--- src/rtl/ask_demodulator.sv ---
// ASK receiver: per-frame PWM duty deviation, windowed peak, hysteresis + debounce.
// Define ASK_DEMOD_PEAK_OUT_EN to add the o_peak window-peak output.
module ask_demodulator #(
  parameter int PWM_LOG2      = 6,
  parameter int WINDOW_FRAMES = 16,
  parameter int ON_THRESH     = 8,
  parameter int OFF_THRESH    = 4,
  parameter int DEBOUNCE      = 2
) (
  input  logic i_clk,
  input  logic i_rst_n,
  input  logic i_ask_in,
  output logic o_data,
  output logic o_data_valid,
  output logic o_clk_en
`ifdef ASK_DEMOD_PEAK_OUT_EN
  ,
  output logic [PWM_LOG2-1:0] o_peak
`endif
);

  localparam int FW  = PWM_LOG2;
  localparam int MID = 1 << (PWM_LOG2 - 1);
  localparam int IW  = (WINDOW_FRAMES > 1) ? $clog2(WINDOW_FRAMES) : 1;
  localparam int DW  = $clog2(DEBOUNCE + 1);

  localparam logic [FW:0]   MID_H    = (FW+1)'(MID);
  localparam logic [IW-1:0] LAST_IDX = IW'(WINDOW_FRAMES - 1);
  localparam logic [FW-1:0] ON_T     = FW'(ON_THRESH);
  localparam logic [FW-1:0] OFF_T    = FW'(OFF_THRESH);
  localparam logic [DW-1:0] DB_T     = DW'(DEBOUNCE);

  localparam logic [0:0] S_OFF = 1'b0;
  localparam logic [0:0] S_ON  = 1'b1;

  logic          sync1;
  logic          s;
  logic [FW-1:0] frame_cnt;
  logic [FW-1:0] hi_cnt;
  logic [IW-1:0] frame_idx;
  logic [FW-1:0] peak;
  logic [DW-1:0] db_cnt;
  logic [0:0]    state;

  logic          frame_end;
  logic          window_end;
  logic [FW:0]   h;
  logic [FW-1:0] dev;
  logic [FW-1:0] pk;
  logic          raw_diff;
  logic [DW-1:0] db_inc;
  logic          flip;

  always_comb begin
    frame_end  = &frame_cnt;
    window_end = frame_end && (frame_idx == LAST_IDX);
    h = {1'b0, hi_cnt} + {{FW{1'b0}}, s};
    if (h >= MID_H) begin
      dev = FW'(h - MID_H);
    end else begin
      dev = FW'(MID_H - h);
    end
    pk = (dev > peak) ? dev : peak;
    raw_diff = 1'b0;
    unique case (1'b1)
      (state == S_ON):  raw_diff = (pk <= OFF_T);
      (state == S_OFF): raw_diff = (pk >= ON_T);
    endcase
    db_inc = db_cnt + DW'(1);
    flip   = raw_diff && (db_inc == DB_T);
  end

  // A frame is any 2^PWM_LOG2-cycle span; no alignment to the carrier needed.
  always_ff @(posedge i_clk) begin
    if (!i_rst_n) begin
      sync1        <= 1'b0;
      s            <= 1'b0;
      frame_cnt    <= '0;
      hi_cnt       <= '0;
      frame_idx    <= '0;
      peak         <= '0;
      db_cnt       <= '0;
      state        <= S_OFF;
      o_data_valid <= 1'b0;
    end else begin
      sync1        <= i_ask_in;
      s            <= sync1;
      frame_cnt    <= frame_cnt + FW'(1);
      o_data_valid <= window_end;
      if (frame_end) begin
        hi_cnt <= '0;
      end else begin
        hi_cnt <= hi_cnt + {{(FW-1){1'b0}}, s};
      end
      if (window_end) begin
        frame_idx <= '0;
        peak      <= '0;
        if (flip || !raw_diff) begin
          db_cnt <= '0;
        end else begin
          db_cnt <= db_inc;
        end
        if (flip) begin
          state <= ~state;
        end
      end else if (frame_end) begin
        frame_idx <= frame_idx + IW'(1);
        peak      <= pk;
      end
    end
  end

`ifdef ASK_DEMOD_PEAK_OUT_EN
  always_ff @(posedge i_clk) begin
    if (!i_rst_n) begin
      o_peak <= '0;
    end else if (window_end) begin
      o_peak <= pk;
    end
  end
`endif

  assign o_data   = state[0];
  assign o_clk_en = 1'b1;

endmodule

--- config.mk ---
export PLATFORM = asap7
export DESIGN_NAME = ask_demodulator
export DESIGN_NICKNAME = d
export VERILOG_FILES = /design/src/rtl/ask_demodulator.sv
export SDC_FILE = /design/constraint.sdc
export NUM_CORES = 1
export LEC_CHECK = 0
export BUFFER_PORTS_ARGS = -buffer_cell BUFx2_ASAP7_75t_R
export CAP_MARGIN = 20
export CORE_MARGIN = 1.2
export CORE_UTILIZATION = 55
export CORNER = BC
export CTS_CLUSTER_SIZE = 25
export DETAILED_ROUTE_END_ITERATION = 8
export GPL_TIMING_DRIVEN = 0
export PLACE_DENSITY_LB_ADDON = 0.2
export SYNTH_ARGS = -nofsm -noshare
export SYNTH_HDL_FRONTEND = slang
export SYNTH_SLANG_ARGS = --single-unit
--- constraint.sdc ---
# times in ps, capacitances in fF
create_clock -name i_clk -period 300 [get_ports i_clk]
set_input_delay 60 -clock i_clk [delete_from_list [all_inputs] [get_ports i_clk]]
set_output_delay 60 -clock i_clk [all_outputs]
set_load 0.5 [all_outputs]
Word-level counts from Yosys, hierarchy flattened --
Index checks and enable logic that the tools add are counted.
Word-level totals: register bits 28, input port bits 3, output and inout bits 3, logic and storage cells 36
Cells by class: add/subtract/negate cells 7, magnitude comparators 4, equality and inequality tests 2, muxes and demuxes 4, bitwise logic cells 2, reduce and logical (&&, ||, !) cells 8
Operators by type and width (count):
- 6-bit 2-to-1 mux | 2
- 6-bit by 1-bit adder with 7-bit output | 1
- 7-bit by 6-bit >= comparator with 1-bit output, second input constant | 1
- 6-bit by 1-bit adder with 6-bit output | 1
- 6-bit by 1-bit adder with 6-bit output, second input constant | 1
- 6-bit by 4-bit >= comparator with 1-bit output, second input constant | 1
- 6-bit greater-than comparator | 1
- 6-bit by 3-bit less-or-equal comparator with 1-bit output, second input constant | 1
- 6-bit AND reduction | 1
- 6-bit subtractor, first input constant | 1
- 6-bit subtractor, second input constant | 1
- 4-bit by 1-bit adder with 4-bit output, second input constant | 1
- 4-bit equality test, second input constant | 1
- 2-bit OR reduction | 2
- 2-bit by 1-bit adder with 2-bit output, second input constant | 1
- 2-bit equality test, second input constant | 1
- 1-bit logical AND | 2
- 2-bit 2-to-1 mux | 1
- 1-bit NOT | 2
- 1-bit one-hot mux with 2 select lines | 1
- 2-bit AND reduction | 1
- 1-bit logical NOT | 1
- 1-bit logical OR | 1

Logic depth before layout (Yosys ltp) --
Gate-level depths: netlist of the first run.
depth after elaboration 10, depth in mapped cells 13, mapped depth without buffers 10

Least setup slack after synthesis of the first run --
OpenSTA, ideal clock, no wires.
kind register to register, start register hi_cnt[3], end register db_cnt[0], setup time 14.6 ps, arrival 323.3 ps, required time 285.4 ps, setup slack -37.9 ps, stages on the path, launching flop included 13, path buffers 2, clock period less this slack 337.9 ps, path through DFFHQNx1 -> BUFx6f -> OR5x1 -> BUFx6f -> XOR2x2 -> XNOR2x2 -> AOI22x1 -> OR5x1 -> AO32x2 -> OR4x1 -> AO21x1 -> OA221x2 -> AOI21x1
On the way: cells in the longest elaborated chain, start to end 10, elaborated cells on any way between the ends 14, classes of those cells add/sub: 3; order compare: 4; mux: 4; reduce/logical: 3
RTL lines:
- from (decl) | line 39 | logic [FW-1:0] hi_cnt;
- from (signal assigned) | line 93 | hi_cnt <= hi_cnt + {{(FW-1){1'b0}}, s};
- 6-bit by 1-bit adder with 7-bit output * | line 57 | h = {1'b0, hi_cnt} + {{FW{1'b0}}, s};
- 6-bit subtractor (tied with other cells) | line 61 | dev = FW'(MID_H - h);
- 6-bit 2-to-1 mux * | line 58 | if (h >= MID_H) begin
- 6-bit greater-than comparator | line 63 | pk = (dev > peak) ? dev : peak;
- 6-bit 2-to-1 mux * | line 63
- 6-bit by 4-bit >= comparator with 1-bit output / 6-bit by 3-bit less-or-equal comparator with 1-bit output (equally long branches) | line 67, 66
- 1-bit one-hot mux with 2 select lines * | line 65 | unique case (1'b1)
- 1-bit logical AND / 1-bit logical NOT (equally long branches) | line 70, 98
- 1-bit logical OR * | line 98 | if (flip || !raw_diff) begin
- 2-bit 2-to-1 mux * | line 98
- to (signal assigned) | line 101 | db_cnt <= db_inc;
- to (decl) | line 42 | logic [DW-1:0] db_cnt;
Every way passes the cells marked *; elsewhere a longest branch is shown, timed or not. A chain may end at the register's enable or synchronous reset.

Worst setup path after layout of the first run --
start register hi_cnt[0], end register db_cnt[0]
Same word-level chain as after synthesis.

==> results of run 1 <==
==> worst max-delay path, stage by stage, from the launching register on <==
cell and delay, ps:
DFFHQNx1 51, OR5x1 22, BUFx6f 15, OAI21x1 16, OR4x2 43, AND3x1 16
OR5x1 38, AO32x2 30, OR4x1 30, AO21x1 17, OA221x2 30, AOI21x1 10
==> final cells by class <==
class,instances,share of cell area (%)
repair buffers,26,8.13
tie cells,1,0.149
multi-input cells,138,52.1
clock inverters,1,0.248
well taps,48,4.76
inverters,16,2.38
clock buffers,3,0.744
plain buffers,10,3.77
flip-flops and latches,28,27.8
==> stage by stage <==
| step | worst slack (ps) | cells | power [mW] | TNS, ps |
|---|---|---|---|---|
| 5_1_grt | -34.0 | 271 | 0.263 | -162 |
| 4_1_cts | -37.3 | 260 | 0.251 | -199 |
| 3_5_place_dp | -52.4 | 248 | 0.192 | -251 |
| 6_report | -26.2 | 271 | 0.255 | -113 |
| 2_1_floorplan | -37.9 | 196 | 0.188 | -152 |
| 3_3_place_gp | -50.0 | 248 | 0.192 | -235 |
==> sequential cells by signal, indices dropped and copies added (netlist names) <==
register	count
db_cnt	2
frame_cnt	6
frame_idx	4
hi_cnt	6
o_data	1
o_data_valid	1
peak	6
s	1
sync1	1
==> how the worst max path moves through the flow <==
stage	start	to	slack, ps	depth (start not counted)
5_1_grt	s	o_data	-34	12
3_3_place_gp	hi_cnt[3]	db_cnt[0]	-50	12
4_1_cts	hi_cnt[3]	db_cnt[0]	-37	12
2_1_floorplan	hi_cnt[3]	db_cnt[0]	-38	12
3_5_place_dp	hi_cnt[3]	db_cnt[0]	-52	12
6_report	hi_cnt[0]	db_cnt[0]	-26	11
==> per-layer routing <==
metal	routed length, um	global-route usage, %	part of all wire, %
M2	167	12.8	39
M3	218	12.2	52
M4	26	1.37	6.1
M5	10	2.41	2.4
M6	0	0	0
M7	0	0	0
==> placed cells by master (no fill, tap or decap), types with 2 or more instances in the layout <==
master    count
AND2x2        8
AND3x1       17
AND4x1        5
AO21x1        8
AO221x1       2
AOI211x1      3
AOI21x1       3
BUFx2        11
BUFx3        20
BUFx6f        8
DFFHQNx1     28
INVx1        16
MAJx2         2
NAND2x1      18
NAND3x1       2
NOR2x1       10
OA211x2       5
OA21x2        7
OAI21x1       5
OR2x2         4
OR3x1         8
OR4x1         3
OR5x1         2
XNOR2x2       9
XOR2x2        7
==> logic make-up after synthesis <==
family | after synthesis
AO/OA/AOI/OAI | 39
other | 1
XOR/XNOR | 16
adder cells (fa/ha/maj) | 2
buffers and inverters | 29
flip-flops | 28
AND/OR/NAND/NOR | 81
==> report_power, final <==
part           leakage [nW]  total [mW]  switching [mW]  internal, mW
combinational          16.4      0.0516          0.0229        0.0287
clock                 0.179      0.0592          0.0434        0.0158
sequential             4.60       0.145         0.00221         0.142
total                  21.2       0.255          0.0685         0.187
==> repair_timing <==
item                                   CTS  global route
setup buffers                            9            13
endpoints found under the hold margin    0             0
hold buffers                             0             0
pin swaps                               11            14
setup endpoints to repair                7             7
resized for setup                        2             6
==> impl_metrics.env, run 1 <==
export IMPL_status="complete, but fails checks"
export IMPL_violations="negative setup slack"
export IMPL_required_ps=330
export IMPL_worstMarginPinSlew_ps=43.3
export IMPL_avgRoutedWirePerCell_um=1.56
export IMPL_synth_common_cells="DFFHQNx1 (28), NAND2x1 (18), AND3x1 (17)"
export IMPL_critPathCaptureType="register"
export IMPL_vias=1729
export IMPL_synth_fp_nets=199
export IMPL_hold_end="sync1"
export IMPL_die_h_um=9.21
export IMPL_first_pass_iters=4
export IMPL_hold_viol=0
export IMPL_final_setup_viol_count=7
export IMPL_ys_ff_latch=28
export IMPL_synth_comb_area_leader="simple AND/OR/NAND/NOR gates"
export IMPL_synth_top_area_share_pct=32.0
export IMPL_syn_area_um2=25.5
export IMPL_finalWorstSetupSlack_ps=-26.2
export IMPL_final_nets=227
export IMPL_io_pins=6
export IMPL_gp_congestion=0.574
export IMPL_synth_xor_area_share_pct=10.1
export IMPL_r2r_start="hi_cnt[0]"
export IMPL_yosys_top_cells_area="DFFHQNx1 (32%), NAND2x1 (6.2%), AND3x1 (5.8%)"
export IMPL_regArea_um2=8.16
export IMPL_critPathLaunchType="register"
export IMPL_cts_buffers_inserted=3
export IMPL_async_reset_ff_share_pct=0
export IMPL_drc_errors=0
export IMPL_placed_area_um2=27.3
export IMPL_synthAdderAreaFrac_pct=1.03
export IMPL_viasPerCell=6.38
export IMPL_fp_dieW_um=9.21
export IMPL_crit_type="register to register"
export IMPL_ant_nets=0
export IMPL_grt_pass1_vias=1607
export IMPL_die_area_um2=84.8
export IMPL_initial_core_util_pct=58.3
export IMPL_yosysSeqAreaShare_pct=32.0
export IMPL_clk_latency_ps=39
export IMPL_fp_row_count=24
export IMPL_grt_use_total_pct=5.96
export IMPL_ys_flop_type="DFFHQNx1"
export IMPL_num_fill_cells=229
export IMPL_post_route_util_pct=67.2
export IMPL_synth_simple_gate_area_share_pct=29.8
export IMPL_yosys_warnings=1
export IMPL_diodes=0
export IMPL_drt_iter0_markers=47
export IMPL_root_buffer="BUFx2"
export IMPL_cp_max_fo=6
export IMPL_whs_ps=28.6
export IMPL_grt_overflow=0
export IMPL_max_slew_margin_pct=86.5
export IMPL_clk_pin_slew_worst_paths_ps=37
export IMPL_skew_ps=4.23
export IMPL_syn_avg_cell_area_um2=0.130
export IMPL_drt_total_wl_um=423
export IMPL_drive_gt1_share_pct=40.4
export IMPL_slew_viol_final=0
export IMPL_power_density_mw_per_mm2=8690
export IMPL_numClockSinks=28
export IMPL_clockBufferDepth=2
export IMPL_multi_input_area_um2=15.3
export IMPL_syn2layout_area_growth_pct=15.3
export IMPL_synth_most_common_cell="DFFHQNx1"
export IMPL_io_buffers=4
export IMPL_synth_compound_area_share_pct=18.5
export IMPL_rrSetupSlack_ps=-26
export IMPL_post_route_period_util_pct=109
export IMPL_hp_start="i_ask_in"
export IMPL_grt_pass1_wl_um=678
export IMPL_hpwlAfterDp_um=309
export IMPL_period_needed_ps=326
export IMPL_reg2reg_depth=11
export IMPL_synth_distinct_cells=35
export IMPL_syn_inst=196
export IMPL_r2r_end="db_cnt[0]"
export IMPL_rsz0062_at_grt="true"
export IMPL_hold_depth=2
export IMPL_htreeDepth=1
export IMPL_design_area_um2=29.4
export IMPL_power_leakage_nw=21.2
export IMPL_ir_drop_mv=2.31
export IMPL_core_area_um2=43.7
export IMPL_cts_tree="done"
export IMPL_grt_max_degree=17
export IMPL_hold_path_class="input pin to register"
export IMPL_max_cap_violations=0
export IMPL_yosysTopAreaCell="DFFHQNx1"
export IMPL_worstPathArrival_ps=356
export IMPL_clock_fmax_mhz=3070
(Power assumes the default switching activity.)
==> run 2, diff against run 1 <==
--- a/config.mk
+++ b/config.mk
@@ -13,7 +13,9 @@
 export CTS_CLUSTER_SIZE = 25
 export DETAILED_ROUTE_END_ITERATION = 8
 export GPL_TIMING_DRIVEN = 0
+export HOLD_SLACK_MARGIN = 3.0
 export PLACE_DENSITY_LB_ADDON = 0.2
+export SKIP_CTS_REPAIR_TIMING = 1
 export SYNTH_ARGS = -nofsm -noshare
 export SYNTH_HDL_FRONTEND = slang
 export SYNTH_SLANG_ARGS = --single-unit
==> constraint.sdc (replaced) <==
# times in ps, capacitances in fF
create_clock -name i_clk -period 290 [get_ports i_clk]
set_input_delay 58 -clock i_clk [delete_from_list [all_inputs] [get_ports i_clk]]
set_output_delay 58 -clock i_clk [all_outputs]
set_load 0.5 [all_outputs]
==> impl_metrics.env, run 2 (same netlist as run 1, synthesis figures left out) <==
export IMPL_num_fill_cells=251
export IMPL_status="complete, but fails checks"
export IMPL_viasPerCell=6.44
export IMPL_cts_tree="done"
export IMPL_io_pins=6
export IMPL_cp_max_fo=6
export IMPL_worst_path_buf_inv=2
export IMPL_avgRoutedWirePerCell_um=1.57
export IMPL_drt_iter0_markers=44
export IMPL_grt_use_total_pct=5.84
export IMPL_clockBufferDepth=2
export IMPL_layout_common_cells="DFFHQNx1 (28), NAND2x1 (18), AND3x1 (17)"
export IMPL_crit_type="register to register"
export IMPL_wl_m4_um=22
export IMPL_root_buffer="BUFx2"
export IMPL_netSwitchingPower_uw=69.9
export IMPL_switching_share_pct=27.0
export IMPL_violations="negative setup slack"
export IMPL_crit_path_top_delay_cell="DFFHQNx1"
export IMPL_critPathLaunchType="register"
export IMPL_placed_cells=248
export IMPL_ant_nets=0
export IMPL_design_area_um2=28.5
export IMPL_clk_latency_ps=39
export IMPL_grt_pass1_wl_um=666
export IMPL_worst_path_dominant_cell_family="simple AND/OR/NAND/NOR gates"
export IMPL_grt_pass1_vias=1559
export IMPL_io_buffers=4
export IMPL_power_leakage_nw=20.2
export IMPL_required_ps=320
export IMPL_vias=1693
export IMPL_drt_m2_wl_um=166
export IMPL_worstMarginPinSlew_ps=43.5
export IMPL_drt_total_wl_um=412
export IMPL_p_seq_share_pct=57.8
export IMPL_skew_ps=3.87
export IMPL_final_nets=219
export IMPL_hpwlAfterDp_um=309
export IMPL_critPathCaptureType="register"
export IMPL_tns_ps=-244
export IMPL_die_h_um=9.21
export IMPL_initial_core_util_pct=58.3
export IMPL_core_area_um2=43.7
export IMPL_first_pass_iters=3
export IMPL_cts_buffers_inserted=3
export IMPL_power_frac_clock_pct=23.8
export IMPL_cp_cell_sequence="BUFx6f, OR5x1, BUFx6f, XOR2x2, XNOR2x2, AOI22x1, OR5x1, AO32x2, OR4x1, AO21x1, OA221x2, AOI21x1"
export IMPL_diodes=0
export IMPL_numClockSinks=28
export IMPL_placed_area_um2=27.3
export IMPL_max_cap_violations=0
export IMPL_multi_input_area_um2=15.1
export IMPL_hold_path_class="input pin to register"
export IMPL_p_int_uw=189
export IMPL_finalWorstSetupSlack_ps=-51.8
export IMPL_htreeDepth=1
export IMPL_worstPathArrival_ps=372
export IMPL_fp_dieW_um=9.21
export IMPL_whs_ps=26.7
export IMPL_rsz0062_at_grt="true"
export IMPL_fp_row_count=24
export IMPL_syn2layout_area_growth_pct=11.6
export IMPL_grt_max_degree=17
export IMPL_final_setup_viol_count=7
export IMPL_slew_viol_final=0
export IMPL_post_route_util_pct=65.1
export IMPL_drc_errors=0
export IMPL_power_density_mw_per_mm2=9100
export IMPL_hold_viol=0
export IMPL_top_regs="frame_cnt x6, hi_cnt x6, peak x6"
export IMPL_ir_drop_mv=2.38
export IMPL_gp_congestion=0.574
export IMPL_drive_gt1_share_pct=36.7
export IMPL_final_cells=263
export IMPL_max_slew_margin_pct=86.4
export IMPL_clock_fmax_mhz=2930
export IMPL_max_stage_delay_ps=42
export IMPL_period_needed_ps=342
export IMPL_power_frac_comb_pct=18.4
export IMPL_wl_m3_um=213
export IMPL_post_route_period_util_pct=118
export IMPL_final_common_cell="DFFHQNx1"
export IMPL_grt_overflow=0
export IMPL_clk_pin_slew_worst_paths_ps=37
export IMPL_regArea_um2=8.16
export IMPL_die_area_um2=84.8
## run 2: worst register-to-register path, delay by kind of cell (launching register included)
| family | cells | stage delay [ps] |
|---|---|---|
| XOR/XNOR | 2 | 54 |
| AO/OA/AOI/OAI | 5 | 102 |
| flip-flops | 1 | 42 |
| buffers and inverters | 2 | 32 |
| AND/OR/NAND/NOR | 3 | 103 |
## run 2: worst paths after layout
| path | start | end | slack (ps) | cells after the start |
|---|---|---|---|---|
| min | i_ask_in | sync1 | 27 | 2 |
| max | hi_cnt[2] | db_cnt[0] | -52 | 12 |
| min reg2reg | sync1 | s | 36 | 1 |
| max reg2reg | hi_cnt[2] | db_cnt[0] | -52 | 12 |
## run 2: power groups by stage
stage | Clock, mW | Combinational [mW] | Sequential, mW
detailed placement | 0 | 0.0435 | 0.155
global route | 0.0668 | 0.0495 | 0.150
global placement | 0 | 0.0430 | 0.155
floorplan | 0 | 0.0394 | 0.155
CTS | 0.0624 | 0.0436 | 0.150
finish | 0.0617 | 0.0476 | 0.150
## run 2: cell type report
cell class | instances | area share [%]
clock inverter | 1 | 0.256
multi-input combinational | 138 | 53.2
sequential | 28 | 28.7
buffer | 12 | 4.82
tie | 1 | 0.154
clock buffer | 3 | 0.768
timing repair buffer | 16 | 4.71
inverter | 16 | 2.46
tap | 48 | 4.92
## run 2: per-stage QoR
| step | setup WS (ps) | power (mW) |
|---|---|---|
| floorplan | -47.9 | 0.194 |
| global placement | -60.0 | 0.198 |
| detailed placement | -62.4 | 0.199 |
| CTS | -67.2 | 0.256 |
| global route | -58.0 | 0.266 |
| finish | -51.8 | 0.259 |
## run 2: metal layers
layer	global-route usage [%]	up-vias	share of wire (%)
M1	-	710	-
M2	12.6	922	40
M3	12.2	47	52
M4	1.37	14	5.3
M5	2.01	0	2.4
M6	0	0	0
M7	0	-	0
==> run 3, diff against run 2 <==
--- a/config.mk
+++ b/config.mk
@@ -12,9 +12,8 @@
 export CORNER = BC
 export CTS_CLUSTER_SIZE = 25
 export DETAILED_ROUTE_END_ITERATION = 8
-export GPL_TIMING_DRIVEN = 0
 export HOLD_SLACK_MARGIN = 3.0
-export PLACE_DENSITY_LB_ADDON = 0.2
+export PLACE_DENSITY = 0.79
 export SKIP_CTS_REPAIR_TIMING = 1
 export SYNTH_ARGS = -nofsm -noshare
 export SYNTH_HDL_FRONTEND = slang
==> impl_metrics.env, run 3 (same netlist as run 1, synthesis figures left out) <==
export IMPL_drc_errors=0
export IMPL_p_seq_share_pct=56.1
export IMPL_netSwitchingPower_uw=72.4
export IMPL_num_fill_cells=244
export IMPL_cp_max_fo=6
export IMPL_grt_pass1_wl_um=726
export IMPL_p_int_uw=194
export IMPL_final_common_cell="BUFx3"
export IMPL_io_buffers=4
export IMPL_initial_core_util_pct=58.3
export IMPL_cp_cell_sequence="BUFx6f, OR4x1, OA21x2, XNOR2x2, XNOR2x2, OR5x1, AO32x2, OR4x1, AO21x1, OA221x2, AOI21x1"
export IMPL_first_pass_iters=4
export IMPL_top_regs="frame_cnt x6, hi_cnt x6, peak x6"
export IMPL_viasPerCell=6.38
export IMPL_placed_cells=272
export IMPL_power_density_mw_per_mm2=8860
export IMPL_critPathCaptureType="register"
export IMPL_final_nets=238
export IMPL_clk_pin_slew_worst_paths_ps=37
export IMPL_skew_ps=4.07
export IMPL_rrSetupSlack_ps=-34
export IMPL_ant_nets=0
export IMPL_rsz0062_at_grt="true"
export IMPL_period_needed_ps=324
export IMPL_hold_viol=0
export IMPL_hold_path_class="input pin to register"
export IMPL_post_route_util_pct=68.8
export IMPL_max_stage_delay_ps=49
export IMPL_fp_row_count=24
export IMPL_switching_share_pct=27.2
export IMPL_hpwlAfterDp_um=350
export IMPL_crit_path_top_delay_cell="DFFHQNx1"
export IMPL_grt_overflow=0
export IMPL_clockBufferDepth=2
export IMPL_grt_use_total_pct=6.31
export IMPL_worst_path_buf_inv=1
export IMPL_drt_iter0_markers=35
export IMPL_clock_fmax_mhz=3090
export IMPL_grt_pass1_vias=1729
export IMPL_ir_drop_mv=2.24
export IMPL_die_area_um2=84.8
export IMPL_gp_congestion=0.546
export IMPL_cts_tree="done"
export IMPL_syn2layout_area_growth_pct=18.0
export IMPL_layout_common_cells="BUFx3 (42), DFFHQNx1 (28), NAND2x1 (18)"
export IMPL_drt_total_wl_um=445
export IMPL_design_area_um2=30.1
export IMPL_cts_buffers_inserted=3
export IMPL_violations="negative setup slack"
export IMPL_post_route_period_util_pct=112
export IMPL_worstMarginPinSlew_ps=59.1
export IMPL_crit_type="register to register"
export IMPL_drive_gt1_share_pct=42.7
export IMPL_htreeDepth=1
export IMPL_max_slew_margin_pct=81.5
export IMPL_grt_max_degree=23
export IMPL_power_frac_clock_pct=23.4
export IMPL_worst_path_dominant_cell_family="compound AO/OA/AOI/OAI gates"
export IMPL_power_frac_comb_pct=20.5
export IMPL_clk_latency_ps=39
export IMPL_avgRoutedWirePerCell_um=1.58
export IMPL_whs_ps=26.2
export IMPL_numClockSinks=28
export IMPL_fp_dieW_um=9.21
export IMPL_finalWorstSetupSlack_ps=-33.6
export IMPL_max_cap_violations=0
export IMPL_die_h_um=9.21
export IMPL_slew_viol_final=0
export IMPL_required_ps=319
export IMPL_worstPathArrival_ps=353
export IMPL_placed_area_um2=29.0
export IMPL_root_buffer="BUFx2"
export IMPL_status="complete, but fails checks"
export IMPL_final_cells=282
export IMPL_core_area_um2=43.7
export IMPL_vias=1800
export IMPL_diodes=0
export IMPL_critPathLaunchType="register"
export IMPL_power_leakage_nw=21.9
export IMPL_final_setup_viol_count=7
export IMPL_io_pins=6
==> run 3: changes by cell type in the layout (fill, tap and decap cells not counted), sizes merged <==
cell	delta
BUF	+19
==> run 3: layer usage <==
layer,GRT usage (%),vias up,wire [um]
M1,-,747,-
M6,0,0,0
M5,1.42,0,8
M2,12.5,965,164
M4,1.51,9,20
M3,14.7,79,251
M7,0,-,0
==> run 3: worst reg2reg max path, delay by kind of cell (launching register included) <==
family          cells  stage delay, ps
compound gates      5             104
flops               1              49
xor+xnor            2              48
buf+inv             1              20
simple gates        3              94
==> run 3: path summary, 6_finish.rpt <==
check / start / to / depth (start not counted)
max: s / db_cnt[0] / 11
min reg2reg: sync1 / s / 1
max reg2reg: s / db_cnt[0] / 11
min: i_ask_in / sync1 / 2
==> run 3: layout make-up <==
| cell class | instances | area (um^2) | area share, % |
|---|---|---|---|
| Tap cell | 48 | 1.40 | 4.65 |
| Multi-Input combinational cell | 138 | 15.4 | 51.1 |
| Tie cell | 1 | 0.0437 | 0.145 |
| Timing Repair Buffer | 47 | 4.11 | 13.7 |
| Sequential cell | 28 | 8.16 | 27.1 |
| Clock buffer | 3 | 0.219 | 0.727 |
| Clock inverter | 1 | 0.0729 | 0.242 |
| Inverter | 16 | 0.714 | 2.37 |
==> run 3: stage by stage <==
step | total power [mW] | worst slack [ps] | setup TNS [ps]
3_3_place_gp | 0.206 | -30.4 | -146
2_1_floorplan | 0.194 | -47.9 | -222
5_1_grt | 0.273 | -40.7 | -189
4_1_cts | 0.264 | -39.7 | -192
6_report | 0.266 | -33.6 | -141
3_5_place_dp | 0.207 | -36.2 | -186
==> run 3: power groups by stage <==
stage | Combinational [mW] | Sequential (mW) | Clock, mW
2_1_floorplan | 0.0394 | 0.155 | 0
3_3_place_gp | 0.0507 | 0.155 | 0
3_5_place_dp | 0.0516 | 0.155 | 0
4_1_cts | 0.0518 | 0.150 | 0.0628
5_1_grt | 0.0566 | 0.150 | 0.0666
6_report | 0.0546 | 0.149 | 0.0624
